===== config.mk =====
export PLATFORM = asap7
export DESIGN_NAME = scan_divider
export DESIGN_NICKNAME = d
export VERILOG_FILES = /design/src/rtl/scan_divider.sv
export SDC_FILE = /design/constraint.sdc
export NUM_CORES = 1
export LEC_CHECK = 0
export BUFFER_PORTS_ARGS = -buffer_cell BUFx2_ASAP7_75t_R
export CORE_ASPECT_RATIO = 1.25
export CORE_MARGIN = 1.2
export CORE_UTILIZATION = 40
export CORNER = WC
export CTS_BUF_LIST = BUFx4_ASAP7_75t_R BUFx8_ASAP7_75t_R
export CTS_CLUSTER_DIAMETER = 5
export CTS_CLUSTER_SIZE = 14
export DETAILED_ROUTE_END_ITERATION = 7
export GPL_TIMING_DRIVEN = 0
export PLACE_DENSITY_LB_ADDON = 0.12
export SLEW_MARGIN = 20
export SYNTH_ARGS = -nofsm -noshare
export SYNTH_HDL_FRONTEND = slang
export SYNTH_SLANG_ARGS = --single-unit
export TNS_END_PERCENT = 1

===== constraint.sdc =====
# times in ps, capacitances in fF
create_clock -name clk -period 450 [get_ports clk]
set_clock_uncertainty 5 [all_clocks]
set_input_delay 45 -clock clk [delete_from_list [all_inputs] [get_ports clk]]
set_output_delay 45 -clock clk [all_outputs]
set_load 3 [all_outputs]

===== src/rtl/scan_divider.sv =====
// Prescaled display-scan divider: a programmable prescale counter emits a tick
// each period and steps an active-low one-hot digit select; frame marks each full scan.
module scan_divider #(
  parameter int CNT_W  = 15,
  parameter int DEF_TC = 31250,
  parameter int DIGITS = 4,
  parameter int SEL_W  = 2
) (
  input  logic              clk,
  input  logic              rst_n,
  input  logic              en,
  input  logic              tc_load,
  input  logic [CNT_W-1:0]  tc_in,
  output logic [CNT_W-1:0]  count,
  output logic              tick,
  output logic [SEL_W-1:0]  digit_sel,
  output logic [DIGITS-1:0] anode,
  output logic              frame
);

  localparam logic [CNT_W-1:0] TC_RESET = CNT_W'(DEF_TC);
  localparam logic [SEL_W-1:0] LAST_SEL = SEL_W'(DIGITS - 1);

  logic [CNT_W-1:0] count_q, count_d;
  logic [CNT_W-1:0] tc_q, tc_d;
  logic [SEL_W-1:0] sel_q, sel_d;
  logic             tick_q, tick_d;
  logic             frame_q, frame_d;
  logic             wrap;

  // A load always wins over a coincident wrap, so wrap excludes tc_load.
  always_comb begin
    wrap = en && !tc_load && (count_q == tc_q);
  end

  always_comb begin
    count_d = count_q;
    tc_d    = tc_q;
    sel_d   = sel_q;
    tick_d  = 1'b0;
    frame_d = 1'b0;
    if (tc_load) begin
      tc_d    = tc_in;
      count_d = '0;
    end else if (wrap) begin
      count_d = '0;
      tick_d  = 1'b1;
      frame_d = (sel_q == LAST_SEL);
      sel_d   = (sel_q == LAST_SEL) ? '0 : sel_q + SEL_W'(1);
    end else if (en) begin
      count_d = count_q + CNT_W'(1);
    end
  end

  always_ff @(posedge clk or negedge rst_n) begin
    if (!rst_n) begin
      count_q <= '0;
      tc_q    <= TC_RESET;
      sel_q   <= '0;
      tick_q  <= 1'b0;
      frame_q <= 1'b0;
    end else begin
      count_q <= count_d;
      tc_q    <= tc_d;
      sel_q   <= sel_d;
      tick_q  <= tick_d;
      frame_q <= frame_d;
    end
  end

  // Anodes decode only the registered select, so they cannot glitch on inputs.
  for (genvar i = 0; i < DIGITS; i++) begin : g_anode
    assign anode[i] = (sel_q != SEL_W'(i));
  end

  assign count     = count_q;
  assign tick      = tick_q;
  assign frame     = frame_q;
  assign digit_sel = sel_q;

endmodule

===== asap7_excerpts/config.mk =====
# Some lines of asap7/config.mk
# A value set with ?= is a default, which the design's own settings replace.
export DONT_USE_CELLS          = *x1p*_ASAP7* *xp*_ASAP7*
export DONT_USE_CELLS          += SDF* ICG*
export IO_PLACER_H             ?= M4
export IO_PLACER_V             ?= M5
export PLACE_DENSITY ?= 0.60
export MIN_ROUTING_LAYER       ?= M2
export MIN_CLK_ROUTING_LAYER   ?= M4
export MAX_ROUTING_LAYER       ?= M7

===== asap7_excerpts/tech.lef =====
# Some lines of asap7/lef/asap7_tech_1x_201209.lef
LAYER M2
  TYPE ROUTING ;
  DIRECTION HORIZONTAL ;
  WIDTH 0.018 ;
  PITCH 0.045 0.036 ;
END M2
LAYER M3
  TYPE ROUTING ;
  DIRECTION VERTICAL ;
  PITCH 0.036 ;
  WIDTH 0.018 ;
END M3
LAYER M4
  TYPE ROUTING ;
  DIRECTION HORIZONTAL ;
  PITCH 0.048 ;
  WIDTH 0.024 ;
END M4
LAYER M5
  TYPE ROUTING ;
  DIRECTION VERTICAL ;
  PITCH 0.048 ;
  WIDTH 0.024 ;
END M5
LAYER M6
  TYPE ROUTING ;
  DIRECTION HORIZONTAL ;
  PITCH 0.064 ;
  WIDTH 0.032 ;
END M6
LAYER M7
  TYPE ROUTING ;
  DIRECTION VERTICAL ;
  PITCH 0.064 ;
  WIDTH 0.032 ;
  TYPE ROUTING ;
  DIRECTION VERTICAL ;
END M7
# Some lines of asap7/lef/asap7sc7p5t_28_R_1x_220121a.lef
SITE asap7sc7p5t
  CLASS CORE ;
  SIZE 0.054 BY 0.270 ;
END asap7sc7p5t

===== asap7_excerpts/setRC.tcl =====
# Some lines of asap7/setRC.tcl
# Resistance in kohm and capacitance in fF, per um of wire. Final timing uses extracted values instead.
set_layer_rc -layer M2 -resistance 4.62311E-02 -capacitance 1.84542E-01
set_layer_rc -layer M3 -resistance 3.63251E-02 -capacitance 1.53955E-01
set_layer_rc -layer M4 -resistance 2.03083E-02 -capacitance 1.89434E-01
set_layer_rc -layer M5 -resistance 1.93005E-02 -capacitance 1.71593E-01
set_layer_rc -layer M6 -resistance 1.18619E-02 -capacitance 1.76146E-01
set_layer_rc -layer M7 -resistance 1.25311E-02 -capacitance 1.47030E-01
set_wire_rc -signal -resistance 3.23151E-02 -capacitance 1.73323E-01
set_wire_rc -clock -resistance 5.13971E-02 -capacitance 1.44549E-01

===== asap7_excerpts/cells.lib =====
/* Parts of the Liberty data used for synthesis and timing (excerpt, values as in the source). It
   holds, for a selection of cell families, the type with the most total area after synthesis of the
   first run. Some cells of the worst setup path after synthesis of the first run are included.
   Delay tables are given for some arcs of that path. Of an arc's conditions, only those that set
   its delay on the path are kept. Further tables are examples, with their first few index points
   only. All files have the units and conditions of the first. Everything else is left out. */
/* asap7/lib/NLDM/asap7sc7p5t_AO_RVT_SS_nldm_211120.lib.gz */
library (asap7sc7p5t_AO_RVT_SS_nldm_211120) {
  delay_model : table_lookup;
  capacitive_load_unit (1,ff);
  leakage_power_unit : "1pW";
  time_unit : "1ps";
  voltage_unit : "1V";
  nom_temperature : 100;
  nom_voltage : 0.63;
  operating_conditions (PVT_0P63V_100C) {
    process : 1;
    temperature : 100;
    voltage : 0.63;
  }
  lu_table_template (delay_template_7x7_x1) {
    variable_1 : input_net_transition;
    variable_2 : total_output_net_capacitance;
  }
  cell (AO21x1_ASAP7_75t_R) {
    area : 0.08748;
    leakage_power () {
      value : 1595.57;
    }
    pin (Y) {
      direction : output;
      function : "(A1 * A2) + (B)";
      max_capacitance : 46.08;
    }
    pin (A1) {
      direction : input;
      capacitance : 0.514506;
    }
    pin (A2) {
      direction : input;
      capacitance : 0.528252;
    }
    pin (B) {
      direction : input;
      capacitance : 0.529141;
    }
  }
  cell (AO32x1_ASAP7_75t_R) {
    area : 0.11664;
    pin (Y) {
      direction : output;
      function : "(A1 * A2 * A3) + (B1 * B2)";
      max_capacitance : 46.08;
      timing () {
        related_pin : "B2";
        timing_sense : positive_unate;
        timing_type : combinational;
        when : "(A1 * A2 * !A3 * B1)";
        cell_fall (delay_template_7x7_x1) {
          index_1 ("5, 10, 20, 40, 80, 160, 320");
          index_2 ("0.72, 1.44, 2.88, 5.76, 11.52, 23.04, 46.08");
          values ( \
            "42.9323, 48.2336, 56.9465, 72.187, 100.718, 156.754, 268.307", \
            "44.4481, 49.647, 58.4521, 73.6474, 102.145, 158.284, 269.819", \
            "47.0937, 52.4011, 61.1537, 76.3831, 104.921, 160.962, 272.519", \
            "53.621, 58.9036, 67.6824, 83.0006, 111.521, 167.487, 279.052", \
            "65.0846, 70.5443, 79.3017, 94.5786, 123.129, 179.145, 290.715", \
            "82.0286, 87.7715, 96.9908, 112.626, 141.536, 197.53, 309.071", \
            "104.2, 110.498, 120.296, 136.332, 165.185, 221.596, 333.37" \
          );
        }
      }
    }
    pin (A1) {
      direction : input;
      capacitance : 0.466978;
    }
    pin (A2) {
      direction : input;
      capacitance : 0.382854;
    }
    pin (A3) {
      direction : input;
      capacitance : 0.431154;
    }
    pin (B1) {
      direction : input;
      capacitance : 0.415392;
    }
    pin (B2) {
      direction : input;
      capacitance : 0.373094;
    }
  }
}
/* asap7/lib/NLDM/asap7sc7p5t_SEQ_RVT_SS_nldm_220123.lib */
library (asap7sc7p5t_SEQ_RVT_SS_nldm_220123) {
  lu_table_template (delay_template_7x7) {
    variable_1 : input_net_transition;
    variable_2 : total_output_net_capacitance;
  }
  power_lut_template (passive_power_template_7x1) {
    variable_1 : input_transition_time;
  }
  cell (DFFASRHQNx1_ASAP7_75t_R) {
    area : 0.37908;
    leakage_power () {
      value : 4004.39;
    }
    pin (QN) {
      direction : output;
      function : "IQN";
      max_capacitance : 46.08;
      timing () {
        related_pin : "CLK";
        timing_sense : non_unate;
        timing_type : rising_edge;
        cell_fall (delay_template_7x7) {
          index_1 ("5, 10, 20, 40, 80, 160, 320");
          index_2 ("0.72, 1.44, 2.88, 5.76, 11.52, 23.04, 46.08");
          values ( \
            "80.3453, 89.6984, 103.894, 124.444, 157.11, 215.258, 327.35", \
            "82.1774, 91.5516, 105.75, 126.286, 158.988, 217.08, 329.112", \
            "85.879, 95.2297, 109.433, 129.978, 162.66, 220.817, 332.963", \
            "92.7843, 102.134, 116.347, 136.878, 169.595, 227.733, 339.94", \
            "103.8, 113.186, 127.4, 147.952, 180.674, 238.76, 350.848", \
            "119.48, 128.851, 143.06, 163.615, 196.357, 254.443, 366.515", \
            "141.763, 151.05, 165.217, 185.76, 218.484, 276.574, 388.898" \
          );
        }
      }
    }
    pin (CLK) {
      direction : input;
      capacitance : 0.433982;
      internal_power () {
        when : "(!D * !RESETN * !SETN * !QN)";
        rise_power (passive_power_template_7x1) {
          index_1 ("5, 10");
          values ( \
            "0.212268, 0.210696" \
          );
        }
      }
    }
    pin (D) {
      direction : input;
      capacitance : 0.527811;
    }
    pin (RESETN) {
      direction : input;
      capacitance : 0.704025;
    }
    pin (SETN) {
      direction : input;
      capacitance : 1.02641;
    }
    ff (IQN,IQNN) {
      clear : "!SETN";
      clocked_on : "CLK";
      next_state : "!D";
      preset : "!RESETN";
    }
  }
}
/* asap7/lib/NLDM/asap7sc7p5t_SIMPLE_RVT_SS_nldm_211120.lib.gz */
library (asap7sc7p5t_SIMPLE_RVT_SS_nldm_211120) {
  cell (AND2x2_ASAP7_75t_R) {
    area : 0.08748;
    leakage_power () {
      value : 2258.46;
    }
    pin (Y) {
      direction : output;
      function : "(A * B)";
      max_capacitance : 92.16;
    }
    pin (A) {
      direction : input;
      capacitance : 0.447496;
    }
    pin (B) {
      direction : input;
      capacitance : 0.490388;
    }
  }
  cell (XOR2x2_ASAP7_75t_R) {
    area : 0.16038;
    leakage_power () {
      value : 3291.53;
    }
    pin (Y) {
      direction : output;
      function : "(A * !B) + (!A * B)";
      max_capacitance : 92.16;
    }
    pin (A) {
      direction : input;
      capacitance : 0.847255;
    }
    pin (B) {
      direction : input;
      capacitance : 0.901156;
    }
  }
}

Use of the excerpt's cells after synthesis of the first run

Cells by type:

| library cell                  | number | total area (µm²) |
|---|---|---|
| DFFASRHQNx1                   | 34     | 12.889 |
| XOR2x2                        | 11     | 1.764 |
| AO21x1                        | 19     | 1.662 |
| AND2x2                        | 16     | 1.400 |
| AO32x1                        | 3      | 0.350 |
| types not in the excerpt (22) | 111    | 9.652 |
| all cells                     | 194    | 27.717 |

Slew, load and delay along the worst setup path after synthesis of the first run

Ideal clock, no wire load.

Path kind: register -> register
Clock arrival at the launching flip-flop: 0.0 ps

Arc by arc:

| library cell | timing arc | transitions | input slew (ps) | fanout | load capacitance (fF) | arc delay (ps) |
|---|---|---|---|---|---|---|
| DFFASRHQNx1  | CLK->QN    | rise->fall  | 0.0             | 6      | 4.03                  | 110.2 |
| OR4x1        | A->Y       | fall->fall  | 70.8            | 3      | 1.52                  | 72.0 |
| OR4x1        | D->Y       | fall->fall  | 31.8            | 4      | 2.42                  | 74.8 |
| OR3x1        | C->Y       | fall->fall  | 40.5            | 3      | 1.55                  | 56.3 |
| OR3x1        | C->Y       | fall->fall  | 28.2            | 3      | 3.04                  | 63.2 |
| XNOR2x1      | B->Y       | fall->fall  | 42.1            | 1      | 0.37                  | 36.4 |
| AO32x1       | B2->Y      | fall->fall  | 21.9            | 1      | 0.51                  | 46.1 |
| BUFx2        | A->Y       | fall->fall  | 16.7            | 1      | 0.52                  | 28.8 |

Data arrival time: 487.7 ps
Data required time: 433.8 ps
Path slack: -53.8 ps

==> impl_metrics.env, run 1 <==
export IMPL_status="complete, but fails checks"
export IMPL_violations="negative setup slack"
export IMPL_hp_class="input pin to flop"
export IMPL_wl_m4_um=47
export IMPL_synthAdderAreaFrac=0
export IMPL_clock_latency_ps=79
export IMPL_port_buffers=41
export IMPL_synthSimpleGateAreaFrac=0.2283
export IMPL_synth_compound_area_share=0.1357
export IMPL_num_antenna_cells=0
export IMPL_yosys_top_cells_count="DFFASRHQNx1, INVx1, AO21x1"
export IMPL_synth_most_common_cell="DFFASRHQNx1"
export IMPL_die_w_um=9.845
export IMPL_h_tree_depth=2
export IMPL_synth_cells=194
export IMPL_clk_pin_slew_ps=33
export IMPL_io_pins=42
export IMPL_cp_data_arrival_time_ps=563
export IMPL_worst_pin_slew_ps=92.91
export IMPL_synth_comb_area_leader="simple AND/OR/NAND/NOR gates"
export IMPL_synth_area_um2=27.72
export IMPL_timing_final_hold_violations=0
export IMPL_cts_tree="done"
export IMPL_fin_crit_sh=1.099
export IMPL_p_seq_frac=0.443
export IMPL_grt_setup_unrepaired="yes"
export IMPL_synth_top_cell_by_area="DFFASRHQNx1"
export IMPL_clockPowerShare=0.340
export IMPL_drt_pass1_iter_count=3
export IMPL_combinationalPowerShare=0.217
export IMPL_max_cap_violations=0
export IMPL_path_class="flop to flop"
export IMPL_dp_hpwl_um=448.1
export IMPL_place_congestion=0.5470
export IMPL_synth_xor_area_share=0.09890
export IMPL_dieArea_um2=115.2
export IMPL_p_leak_nw=388.1
export IMPL_grt_overflow_total=0
export IMPL_cts_root_buf="BUFx4"
export IMPL_period_minus_slack_ps=494.6
export IMPL_via_per_inst=5.663
export IMPL_synth_cell_types=27
export IMPL_placedInstanceArea_um2=34.38
export IMPL_max_freq_ghz=2.022
export IMPL_die_h_um=11.71
export IMPL_ys_warn_count=1
export IMPL_grt_first_pass_wirelength_um=935
export IMPL_ys_flop_type="DFFASRHQNx1"
export IMPL_internal_power_mw=0.08235
export IMPL_cts_buffers_inserted=5
export IMPL_worstPathRequired_ps=518
export IMPL_synth_top_area_share=0.4650
export IMPL_synth_area_leaders="DFFASRHQNx1, XOR2x2, AO21x1"
export IMPL_grt_usage=0.06342
export IMPL_wl_m2_um=202
export IMPL_core_area_um2=65.92
export IMPL_slew_viol_final=0
export IMPL_num_rows=33
export IMPL_grt_pass1_vias=2050
export IMPL_initial_core_util=0.4205
export IMPL_finalSetupViolations=18
export IMPL_fin_cells=368
export IMPL_start_kind="flop"
export IMPL_dr_max_layer_used="M5"
export IMPL_drt_wl_total_um=571
export IMPL_wl_m3_um=294
export IMPL_vias=2084
export IMPL_grt_max_degree=13
export IMPL_fin_util=0.5638
export IMPL_final_nets=320
export IMPL_drcViolationCount=0
export IMPL_ir_drop_uv=869.1
export IMPL_drive_gt1_frac=0.4172
export IMPL_drt_iter0_markers=37
export IMPL_cts_sinks=34
export IMPL_swShare=0.3227
export IMPL_dp_cells=336
export IMPL_synth_seq_area_share=0.4650
export IMPL_wl_per_cell_um=1.552
export IMPL_synth_area_per_cell_um2=0.1429
export IMPL_ys_ff_latch=34
export IMPL_power_density_mw_per_mm2=3287
export IMPL_path_max_fanout=9
export IMPL_ant_nets=0
export IMPL_worst_slack_ps=-44.64
export IMPL_syn_to_final_growth_pct=34.09
export IMPL_finish_instance_area_um2=37.16
export IMPL_synthArstFlopShare=1.000
export IMPL_clockBufferDepth=2
export IMPL_power_switching_mw=0.03942
export IMPL_endpoint_kind="flop"
export IMPL_max_slew_margin_rel=0.7097
-- flip-flops by register name, indices dropped and copies added, names as in the netlist --
signal     cells
tick           1
frame          1
digit_sel      2
tc_q          15
count         15
-- layer usage --
metal	GRT usage	vias to the layer above
M1	-	816
M2	0.1225	1128
M3	0.1404	113
M4	0.02124	27
M5	0.02353	0
M6	0	0
M7	0	-
-- final timing paths --
check	endpoint	slack, ps	start	depth (start not counted)
max in group asynchronous	tc_q[9]	300	rst_n	6
max reg2reg	count[14]	-45	count[0]	6
max	count[14]	-45	count[0]	6
min in group asynchronous	tc_q[14]	18	rst_n	4
min reg2reg	tc_q[7]	102	tc_q[7]	2
min	tc_q[6]	10	tc_in[6]	3
-- kinds of logic (layout without fill, tap and decap cells) --
group / after synthesis / in the layout
AO/OA/AOI/OAI: 35 / 35
XOR/XNOR: 17 / 17
buffers and inverters: 39 / 114
flip-flops: 34 / 34
other: 1 / 34
AND/OR/NAND/NOR: 68 / 68
-- layout make-up --
type / instances / area (um2)
buffer: 7 / 0.5978
clock buffer: 5 / 0.5103
inverter: 31 / 1.356
sequential: 34 / 12.89
tie: 34 / 1.487
fill: 371 / 28.75
timing repair buffer: 68 / 5.263
tap: 66 / 1.925
clock inverter: 3 / 0.1895
multi-input combinational: 120 / 12.95
-- stage by stage --
stage          setup slack [ps]  hold slack [ps]  power, mW  setup TNS [ps]
6_report                 -44.64            10.00     0.1222          -259.8
5_1_grt                  -52.68            7.716     0.1267          -433.0
4_1_cts                  -43.40            9.526     0.1223          -212.6
3_5_place_dp             -80.09            59.35    0.07964          -607.7
3_3_place_gp             -81.08            74.66    0.07893          -617.1
2_1_floorplan            -51.36           -2.842    0.07233          -147.4
-- cell usage in the layout (no fill, tap or decap) --
cell type    count
BUFx2           68
BUFx6f           5
NAND2x1          9
INVx1           31
AND4x1           1
AO221x1          1
OAI21x1          2
OA211x2          1
OA21x2           2
AO222x2          1
BUFx4            5
OR2x2            5
XOR2x2          11
AND2x2          15
AND3x1           7
BUFx3            2
OR4x1            5
AO22x1           5
OR5x1            5
INVx3            1
NOR2x2           1
NOR2x1          10
XNOR2x2          5
XNOR2x1          1
AO32x1           3
OR3x1            7
INVx2            2
AO21x1          19
AND2x4           1
OA31x2           1
TIEHIx1         34
DFFASRHQNx1     34
NOR3x1           2
-- power groups by stage --
stage / Combinational [mW] / Sequential, mW / Clock, mW
2_1_floorplan: 0.0172 / 0.0551 / 0
3_3_place_gp: 0.0232 / 0.0557 / 0
3_5_place_dp: 0.0239 / 0.0558 / 0
4_1_cts: 0.0261 / 0.0542 / 0.0420
5_1_grt: 0.0280 / 0.0544 / 0.0444
6_report: 0.0265 / 0.0541 / 0.0416
-- critical path, stage by stage, from the launching register on --
cell and delay [ps]:
DFFASRHQNx1 121, XOR2x2 52, OR4x1 57, OR5x1 81, OA31x2 61, OA211x2 62, AO221x1 47
-- what timing repair did --
item / 4_1_cts / 5_1_grt
resized for setup: 1 / 5
endpoints found under the setup margin: 17 / 18
pin swaps: 13 / 6
gates cloned: 0 / 0
hold endpoints to repair: 21 / 0
setup buffers: 11 / 2
hold buffers: 12 / 0
Note: power is estimated with default switching activity, not from simulation.
==> run 2: changes to the inputs <==
Settings changed: CTS_BUF_LIST BUFx4_ASAP7_75t_R BUFx8_ASAP7_75t_R to BUFx8_ASAP7_75t_R BUFx16f_ASAP7_75t_R.
==> impl_metrics.env, run 2 (synthesis results as in run 1) <==
export IMPL_crit_path_start="count[0]"
export IMPL_drt_wl_total_um=568
export IMPL_drcViolationCount=0
export IMPL_max_freq_ghz=2.024
export IMPL_core_area_um2=65.92
export IMPL_initial_core_util=0.4205
export IMPL_num_antenna_cells=0
export IMPL_final_cell_mix="BUFx2, DFFASRHQNx1, TIEHIx1"
export IMPL_port_buffers=41
export IMPL_max_cap_violations=0
export IMPL_die_h_um=11.71
export IMPL_critPathMaxStageDelay_ps=117
export IMPL_crit_cells=6
export IMPL_p_leak_nw=387.5
export IMPL_endpoint_kind="flop"
export IMPL_vias=2070
export IMPL_seqCellArea_um2=12.89
export IMPL_io_pins=42
export IMPL_via_per_inst=5.782
export IMPL_h_tree_depth=2
export IMPL_start_kind="flop"
export IMPL_violations="negative setup slack"
export IMPL_worst_pin_slew_ps=104.8
export IMPL_place_congestion=0.5470
export IMPL_cts_sinks=34
export IMPL_hold_ws_ps=1.626
export IMPL_max_slew_margin_rel=0.6725
export IMPL_timing_final_hold_violations=0
export IMPL_worstPathRequired_ps=504
export IMPL_drt_pass1_iter_count=3
export IMPL_num_rows=33
export IMPL_grt_overflow_total=0
export IMPL_drt_iter0_markers=38
export IMPL_wl_m3_um=292
export IMPL_final_common_cell="BUFx2"
export IMPL_setup_tns_ps=-237.8
export IMPL_final_nets=310
export IMPL_grt_setup_unrepaired="yes"
export IMPL_worst_slack_ps=-44.15
export IMPL_clockBufferDepth=2
export IMPL_grt_pass1_vias=2006
export IMPL_path_max_fanout=9
export IMPL_period_minus_slack_ps=494.2
export IMPL_grt_max_degree=15
export IMPL_r2r_start="count[0]"
export IMPL_drive_gt1_frac=0.3973
export IMPL_path_delay_family="compound AO/OA/AOI/OAI gates"
export IMPL_crit_chain="XOR2x2 -> OR4x1 -> OR5x1 -> OA31x2 -> OA211x2 -> AO221x1"
export IMPL_clock_latency_ps=67
export IMPL_status="complete, but fails checks"
export IMPL_grt_first_pass_wirelength_um=919
export IMPL_ir_drop_uv=1420
export IMPL_worstRegToRegCells=6
export IMPL_cp_num_buf_inv=0
export IMPL_fin_crit_sh=1.098
export IMPL_syn_to_final_growth_pct=32.77
export IMPL_grt_usage=0.06237
export IMPL_slew_viol_final=0
export IMPL_wl_per_cell_um=1.587
export IMPL_fillCellCount=371
export IMPL_cts_root_buf="BUFx8"
export IMPL_cts_tree="done"
export IMPL_cts_buffers_inserted=5
export IMPL_multi_input_area_um2=12.95
export IMPL_finalSetupViolations=18
export IMPL_rr_endpoint="count[14]"
export IMPL_clk_pin_slew_ps=21
export IMPL_regToRegSetupSlack_ps=-44
export IMPL_dp_hpwl_um=448.1
export IMPL_cp_data_arrival_time_ps=548
export IMPL_ant_nets=0
export IMPL_path_class="flop to flop"
export IMPL_dieArea_um2=115.2
export IMPL_power_density_mw_per_mm2=3702
export IMPL_die_w_um=9.845
export IMPL_wl_m4_um=50
export IMPL_wl_m2_um=198
export IMPL_cp_slowest_cell="DFFASRHQNx1"
export IMPL_cp_endpoint="count[14]"
export IMPL_hp_class="input pin to flop"
[run 2: cell types whose count changed in the layout (fill, tap and decap cells not counted), sizes merged]
| cell | delta |
|---|---|
| BUF | -10 |
[run 2: worst min-delay path by stage]
| stage | startpoint | cells after the start | slack, ps | endpoint |
|---|---|---|---|---|
| after floorplan | rst_n | 0 | -3 | tc_q[11] |
| after global placement | tc_in[8] | 2 | 75 | tc_q[8] |
| after detailed placement | rst_n | 1 | 59 | tick |
| after CTS | tc_in[1] | 2 | 1 | tc_q[1] |
| after global routing | tc_in[1] | 2 | 0.5 | tc_q[1] |
| final | tc_in[1] | 2 | 2 | tc_q[1] |
[run 2: power breakdown]
part	internal, mW	switching [mW]	leakage, nW
registers	0.0513	0.00299	72.7
logic	0.0130	0.0119	296
clock network	0.0311	0.0255	19.0
[run 2: metal layers]
| metal | vias to the layer above | GRT usage | part of all wire |
|---|---|---|---|
| M4 | 27 | 0.02194 | 0.088 |
| M3 | 116 | 0.1350 | 0.51 |
| M7 | - | 0 | 0 |
| M5 | 0 | 0.02461 | 0.048 |
| M6 | 0 | 0 | 0 |
| M2 | 1131 | 0.1219 | 0.35 |
| M1 | 796 | - | - |
[run 2: final cells by class]
class	instances	area share
Clock inverter	3	0.005151
Timing Repair Buffer	58	0.1232
Sequential cell	34	0.3502
Buffer	7	0.01624
Tap cell	66	0.05230
Inverter	31	0.03685
Multi-Input combinational cell	120	0.3518
Clock buffer	5	0.02377
Tie cell	34	0.04041
[run 2: metrics by stage]
| stage | worst slack, ps | utilization | cell area (um2) | total power [mW] | instances |
|---|---|---|---|---|---|
| after floorplan | -51.36 | - | 29.17 | 0.07233 | 227 |
| after global placement | -81.08 | 0.5171 | 34.09 | 0.07893 | 334 |
| after detailed placement | -80.09 | 0.5216 | 34.38 | 0.07964 | 336 |
| after CTS | -42.61 | 0.5508 | 36.30 | 0.1361 | 354 |
| after global routing | -51.18 | 0.5583 | 36.80 | 0.1407 | 358 |
| final | -44.15 | 0.5583 | 36.80 | 0.1362 | 358 |
[run 2: repair_timing]
action	CTS	global route
setup buffers	10	4
gates resized for setup	1	5
hold buffers	1	0
endpoints found under the setup margin	17	18
pin swaps	13	7
hold endpoints to repair	13	0
[run 2: worst register-to-register path, delay by kind of cell (launching register included)]
family | cells | stage delay (ps)
AO/OA/AOI/OAI | 3 | 173
XOR/XNOR | 1 | 53
AND/OR/NAND/NOR | 2 | 139
flip-flops | 1 | 117
